--- src/rtl/debug_scan_sequencer.sv ---
// Purpose: picks one synchronised debug probe per frame (round-robin or fixed) and shifts it out on one pin.
// Latency: enable sampled in IDLE at edge k -> LOAD after k, start bit visible after k+1; frame period 1 + 9 + GAP cycles.
// Backpressure: none; enable only gates the start of a frame, a frame in flight always runs through its stop bit.
//
// Ports:
//   debug_clk    - debug clock, all state on its rising edge
//   reset        - asynchronous, active-high; aborts any frame and zeroes all state
//   enable       - allows new frames to start (synchronous to debug_clk)
//   scan_mode    - 1: round-robin over probe_mask, 0: report fixed_addr only
//   fixed_addr   - probe reported when scan_mode = 0
//   probe_mask   - bit i = 1 makes probe i selectable
//   probe_in     - raw asynchronous probe levels
//   debug_out    - serial frame: start, addr[3:0], lvl, stk, even parity, stop; 0 when idle
//   frame_active - high for the 9 serial bit cycles only
//   cur_addr     - address of the frame in flight or last sent
//   frame_count  - completed frames, wraps 255 -> 0
module debug_scan_sequencer #(
    parameter int NPROBE      = 16,
    parameter int SYNC_STAGES = 2,
    parameter int GAP         = 2
) (
    input  logic              debug_clk,
    input  logic              reset,
    input  logic              enable,
    input  logic              scan_mode,
    input  logic [3:0]        fixed_addr,
    input  logic [NPROBE-1:0] probe_mask,
    input  logic [NPROBE-1:0] probe_in,
    output logic              debug_out,
    output logic              frame_active,
    output logic [3:0]        cur_addr,
    output logic [7:0]        frame_count
);

    // Fewer than two stages would not be a synchroniser; clamp rather than build one.
    localparam int SS = (SYNC_STAGES < 2) ? 2 : SYNC_STAGES;
    localparam int GW = (GAP > 0) ? $clog2(GAP + 1) : 1;
    localparam logic [GW-1:0] GAP_LAST = GW'((GAP > 0) ? GAP - 1 : 0);

    typedef enum logic [1:0] {S_IDLE, S_LOAD, S_SHIFT, S_GAP} state_t;

    state_t            state;
    logic [NPROBE-1:0] sync_q [SS];
    logic [NPROBE-1:0] syncd;
    logic [NPROBE-1:0] sticky;
    logic [NPROBE-1:0] load_clr;
    logic [3:0]        ptr;
    logic [3:0]        bit_cnt;
    logic [GW-1:0]     gap_cnt;
    logic [7:0]        shreg;
    logic [3:0]        rr_addr;
    logic [3:0]        sel_addr;
    logic              sel_lvl;
    logic              sel_stk;
    logic              selectable;
    logic              start_ok;

    // First mask bit at or above 'from', wrapping 15 -> 0. Returns 'from' when
    // nothing is set; that case cannot reach LOAD through the IDLE rule.
    function automatic logic [3:0] rr_pick(input logic [NPROBE-1:0] mask,
                                           input logic [3:0]        from);
        logic [3:0] idx;
        logic       found;
        rr_pick = from;
        found   = 1'b0;
        for (int k = 0; k < NPROBE; k++) begin
            idx = from + 4'(k);
            if (!found && mask[idx]) begin
                rr_pick = idx;
                found   = 1'b1;
            end
        end
    endfunction

    assign syncd      = sync_q[SS-1];
    assign rr_addr    = rr_pick(probe_mask, ptr);
    assign sel_addr   = scan_mode ? rr_addr : fixed_addr;
    assign sel_lvl    = syncd[sel_addr];
    assign sel_stk    = sticky[sel_addr] | syncd[sel_addr];
    assign selectable = scan_mode ? (|probe_mask) : probe_mask[fixed_addr];
    assign start_ok   = enable & selectable;

    always_comb begin
        load_clr = '0;
        if (state == S_LOAD) begin
            load_clr[sel_addr] = 1'b1;
        end
    end

    always_ff @(posedge debug_clk or posedge reset) begin
        if (reset) begin
            for (int s = 0; s < SS; s++) begin
                sync_q[s] <= '0;
            end
            sticky <= '0;
        end else begin
            sync_q[0] <= probe_in;
            for (int s = 1; s < SS; s++) begin
                sync_q[s] <= sync_q[s-1];
            end
            // Set wins over the LOAD-cycle clear so a coincident event is kept.
            sticky <= (sticky & ~load_clr) | syncd;
        end
    end

    always_ff @(posedge debug_clk or posedge reset) begin
        if (reset) begin
            state        <= S_IDLE;
            debug_out    <= 1'b0;
            frame_active <= 1'b0;
            cur_addr     <= 4'd0;
            frame_count  <= 8'd0;
            ptr          <= 4'd0;
            bit_cnt      <= 4'd0;
            gap_cnt      <= '0;
            shreg        <= 8'd0;
        end else begin
            case (state)
                S_IDLE: begin
                    if (start_ok) begin
                        state <= S_LOAD;
                    end
                end
                S_LOAD: begin
                    state        <= S_SHIFT;
                    cur_addr     <= sel_addr;
                    if (scan_mode) begin
                        ptr <= sel_addr + 4'd1;
                    end
                    // Start bit goes out now; the rest of the frame waits in shreg, msb first.
                    debug_out    <= 1'b1;
                    frame_active <= 1'b1;
                    bit_cnt      <= 4'd0;
                    shreg        <= {sel_addr, sel_lvl, sel_stk,
                                     ^{sel_addr, sel_lvl, sel_stk}, 1'b0};
                end
                S_SHIFT: begin
                    if (bit_cnt == 4'd8) begin
                        debug_out    <= 1'b0;
                        frame_active <= 1'b0;
                        frame_count  <= frame_count + 8'd1;
                        gap_cnt      <= '0;
                        if (GAP > 0) begin
                            state <= S_GAP;
                        end else if (start_ok) begin
                            state <= S_LOAD;
                        end else begin
                            state <= S_IDLE;
                        end
                    end else begin
                        debug_out <= shreg[7];
                        shreg     <= {shreg[6:0], 1'b0};
                        bit_cnt   <= bit_cnt + 4'd1;
                    end
                end
                S_GAP: begin
                    if (gap_cnt == GAP_LAST) begin
                        state <= start_ok ? S_LOAD : S_IDLE;
                    end else begin
                        gap_cnt <= gap_cnt + 1'b1;
                    end
                end
                default: state <= S_IDLE;
            endcase
        end
    end

endmodule

--- config.mk ---
export PLATFORM = ihp-sg13g2
export DESIGN_NAME = debug_scan_sequencer
export DESIGN_NICKNAME = d
export VERILOG_FILES = /design/src/rtl/debug_scan_sequencer.sv
export SDC_FILE = /design/constraint.sdc
export NUM_CORES = 1
export LEC_CHECK = 0
export ABC_AREA = 1
export BUFFER_PORTS_ARGS = -buffer_cell sg13g2_buf_4
export CORE_ASPECT_RATIO = 1.25
export CORE_MARGIN = 22
export CORE_UTILIZATION = 55
export CTS_BUF_LIST = sg13g2_buf_16
export DETAILED_ROUTE_END_ITERATION = 7
export GPL_ROUTABILITY_DRIVEN = 0
export PLACE_DENSITY = 0.88
export SLEW_MARGIN = 0
export SYNTH_ARGS = -nofsm -noshare
export SYNTH_HDL_FRONTEND = slang
export SYNTH_SLANG_ARGS = --single-unit
--- constraint.sdc ---
create_clock -name debug_clk -period 2.5 [get_ports debug_clk]
set_input_delay 0.25 -clock debug_clk [delete_from_list [all_inputs] [get_ports debug_clk]]
set_output_delay 0.25 -clock debug_clk [all_outputs]
set_load 0.05 [all_outputs]
Word level (Yosys, flattened, before mapping)
Index checks and enable logic that the tools add are counted.
{ "op_classes": {"order_cmp": 19, "addsub": 19, "n_eq_ne": 10, "n_mux": 89, "reduce_logical": 42, "bitwise_logic": 5} }
{ "ops": {"columns": ["op", "count"], "rows": [
  ["$lt 4x5->1 const B", 18],
  ["$bmux 1 s4", 19],
  ["$mux 4", 17],
  ["$mux 1", 39],
  ["$add 4x4->4 const B", 8],
  ["$add 4x3->4 const B", 4],
  ["$and 16x16->16", 1],
  ["$logic_and 1x1->1", 16],
  ["$mux 16", 1],
  ["$not 16->16", 1],
  ["$or 16x16->16", 1],
  ["$pmux 8 s2", 1],
  ["$reduce_or 16->1", 1],
  ["$logic_not 1->1", 15],
  ["$add 4x1->4 const B", 3],
  ["$mux 2", 5],
  ["$ne 2x2->1 const B", 5],
  ["$add 4x2->4 const B", 2],
  ["$add 8x1->8 const B", 1],
  ["$mux 8", 1],
  ["$pmux 2 s4", 1],
  ["$pmux 4 s2", 1],
  ["$reduce_and 2->1", 4],
  ["$reduce_and 3->1", 2],
  ["13 further kinds", 17]
]} }
{ "totals": {"word_cells": 196, "register_bits": 82, "input_bits": 40} }

Logic depth before layout (Yosys ltp)
{ "logic_depth": {"word_depth": 57, "depth_mapped": 39} }

Worst setup path after synthesis
Ideal clock, no wire load.
{ "synth_timing": {"path_type": "reg2reg", "startpoint": "reg ptr[0]", "endpoint": "reg shreg[1]", "period_less_slack_ns": 2.770, "t_arrival_ns": 2.651, "path_stages_with_launch": 33, "path_buffers": 5, "path_slack_ns": -0.270, "path_cell_list": "dfrbpq_1 buf_16 buf_4 xor2_1 buf_4 nand2_1 nand3_1 nand3_1 nand2_2 nor2_2 nand4_1 nor3_2 nand4_1 nor2b_2 nand2_2 nor2_2 nand2_2 a21oi_2 a21oi_2 nand2_2 nand2_2 buf_8 buf_16 nand3_1 nand2_1 nor2_1 nor2_1 nor2_1 nand2_2 nand2_1 nand2_1 nand3_1 nand2_1"} }
{ "synth_via": {"elab_chain_len": 54, "word_cells_on_any_way": 115, "cone_classes": "add/sub: 15; mux: 68; bitwise: 1; reduce/logical: 31"} }
{ "synth_lines": {"columns": ["item", "line", "text"], "rows": [
  ["start, declared", "47", "logic [3:0] ptr;"],
  ["start signal, assigned", "128", "ptr <= sel_addr + 4'd1;"],
  ["parallel branches: the longest is 47 deep, another holds $add 4x1->4", null, null],
  ["$mux 4 *", "68", "if (!found && mask[idx]) begin"],
  ["$mux 4 *", "77", "assign sel_addr = scan_mode ? rr_addr : fixed_addr;"],
  ["$bmux 1 s4 (on tied branches)", "79, 78", null],
  ["$mux 1 (on tied branches)", "79, 78", null],
  ["$or 1x1->1", "79", "assign sel_stk = sticky[sel_addr] | syncd[sel_addr];"],
  ["$reduce_xor 6->1 *", "135", "^{sel_addr, sel_lvl, sel_stk}, 1'b0};"],
  ["$pmux 8 s2 *", "118", "case (state)"],
  ["end signal, assigned", "134", "shreg <= {sel_addr, sel_lvl, sel_stk,"],
  ["end signal, assigned", "152", "shreg <= {shreg[6:0], 1'b0};"],
  ["end, declared", "50", "logic [7:0] shreg;"]
]} }
Every way passes the cells marked *. The select of a mux whose other input is x is not followed.
A chain may end at the register's enable or synchronous reset.

Final worst setup path
Ends and elaborated chain as after synthesis.

==> impl_metrics.ini <==
[sta]
maxSlewViolCount = 0
fanout_violations = 1
hold_violations = 0
slew_headroom_pct = 85.1
hold_slack_ns = 0.123
skew_ns = 0.00936
period_needed_ns = 3.45
rsz0062_at_grt = yes
fin_ws_ns = -0.948
fmax_mhz = 290
setup_viol_count_final = 30
tightest_slew_ns = 0.374
period_share_pct = 138

[critical_path]
crit_top_cell = nand2_2
start_kind = flip-flop
critPathRequiredTime_ns = 2.60
crit_fanout = 8
cp-end-kind = flip-flop
cpMaxStageDelayCell = nor3_2
arrival_ns = 3.55
slowest_delay_ns = 0.23
crit_type = reg -> reg

[logic_synthesis]
ys_seq_area_share_pct = 40.4
syn_area_um2 = 9820
synth.avg_cell_area_um2 = 12.7
yosys_warnings = 1
synth_nets = 814
netlist_instances = 774
ys_types = 31
ys_seq_elements = 81

[clock_network]
h-tree-depth = 4
clock_sinks = 81
cts_buffers = 17
clockBufferDepth = 2
cts_root_buf = buf_16
clkTransAtPathRegs_ns = 0.03
cts_tree = done
clkLatencyLatePin_ns = 0.22

[finish]
drive_gt1_share_pct = 27.3
antennaDiodeCount = 0
fin_area_um2 = 14400
layout-area-overhead-vs-synth_pct = 46.3
final_cell_mix = buf_1, nand2_1, nand2_2
final_common_cell = buf_1
utilization_pct = 81.8
fin_nets = 1178

[die]
io-pin-count = 54
die_height_um = 193
tap_cells = 0
fp.dieArea_um2 = 31600
core_um2 = 17500
initial_core_util_pct = 55.9
rows = 39
die_x_um = 163

[run]
drv_cap = 0

[grt]
grt_usage_pct = 12.9
antenna_found_initial = 0
grt_pass1_wl_um = 45500
grt_pass1_vias = 6541
grt_overflow = 0
grt_max_degree = 17

[route]
drt_iter0_drc = 1152
viasPerCell = 6.56
dr.pass1.iters = 7
ant_nets = 0
vias = 7547
wirelength_um = 33600
wl_per_cell_um = 29.2
drc = 0

[placed_design]
hpwl_um = 18400
portBuffers = 53
place_area_um2 = 12100

[run_status]
status = finished with violations
violations = max-fanout violations, negative setup slack

[worst_hold_path]
hold_path_class = in -> reg
[metrics by stage]
stage,setup WS (ns),setup TNS [ns],cells
global route,-1.09,-22.62,1151
floorplan,-0.254,-1.09,774
CTS,-0.404,-6.35,1123
global placement,-0.439,-6.85,1030
detailed placement,-0.536,-9.80,1030
finish,-0.948,-18.67,1151
[Yosys cell counts, drive strengths merged]
cell type,instances,area [µm²]
xnor2,14,203
buf,22,356
dfrbpq,81,3970
a21oi,53,492
nor2b,9,92.5
nor3,18,178
nor4,2,21.8
inv,91,506
xor2,4,58.1
nand2,234,1760
and2,2,18.1
nand4,6,65.3
nand2b,11,99.8
a21o,4,50.8
o21ai,49,445
nor2,90,686
nand3,73,662
and3,3,38.1
nand3b,6,76.2
mux2,2,36.3
[registers in the layout (all words and copies together), names as in the netlist, 4 cells and up]
name and count:
sticky 16, sync_q 16, syncd 16, frame_count 8
shreg 7, bit_cnt 4, cur_addr 4, ptr 4
[path summary, 6_finish.rpt]
| kind | start | to | slack, ns | depth (start not counted) |
|---|---|---|---|---|
| worst max-delay path | ptr[0]$_DFFE_PP0P_ | shreg[1]$_DFFE_PP0P_ | -0.95 | 31 |
| worst min-delay path | probe_in[13] | sync_q[29]$_DFF_PP0_ | 0.12 | 1 |
| worst max register to register | ptr[0]$_DFFE_PP0P_ | shreg[1]$_DFFE_PP0P_ | -0.95 | 31 |
| worst min register to register | sync_q[30]$_DFF_PP0_ | syncd[14]$_DFF_PP0_ | 0.19 | 0 |
| max in group asynchronous | reset | cur_addr[0]$_DFFE_PP0P_ | 1.38 | 5 |
| min in group asynchronous | reset | sync_q[27]$_DFF_PP0_ | 0.35 | 2 |
[logic make-up after synthesis]
logic type | Yosys count | synth area share, %
compound gates | 106 | 10.1
xor+xnor | 18 | 2.66
buf+inv | 113 | 8.78
flops | 81 | 40.4
mux | 2 | 0.370
simple gates | 454 | 37.7
[area by class of cell]
class | count | area (µm²)
flip-flops and latches | 81 | 3970
fillers | 572 | 3190
multi-input cells | 580 | 5490
repair buffers | 367 | 3500
clock inverters | 15 | 81.6
clock buffers | 17 | 771
inverters | 91 | 543
[layer usage]
metal   routed length [µm]  track usage, %  share of wire (%)  up-vias
Metal3               10600            14.8                 31      869
Metal2               15300            35.9                 45     3363
Metal5                 141               0               0.42        -
Metal4                7610            3.97                 23       47
Metal1                   -               -                  -     3268
[what timing repair did]
item | in CTS | in global routing
endpoints found under the setup margin | 30 | 31
pin swaps | 50 | 66
setup buffers | 70 | 44
gates resized for setup | 86 | 99
hold buffers | 0 | 0
[critical path, delay by kind of cell, from the launching register on]
| family | cells | cell delay (ns) |
|---|---|---|
| DFF | 1 | 0.20 |
| buffers and inverters | 5 | 0.55 |
| xor gates and xnor gates | 1 | 0.13 |
| and+or+nand+nor | 25 | 2.44 |
Power is left out: the tool's default activity adds up to more than one toggle a clock period on the data nets, which glitch-free logic cannot reach.
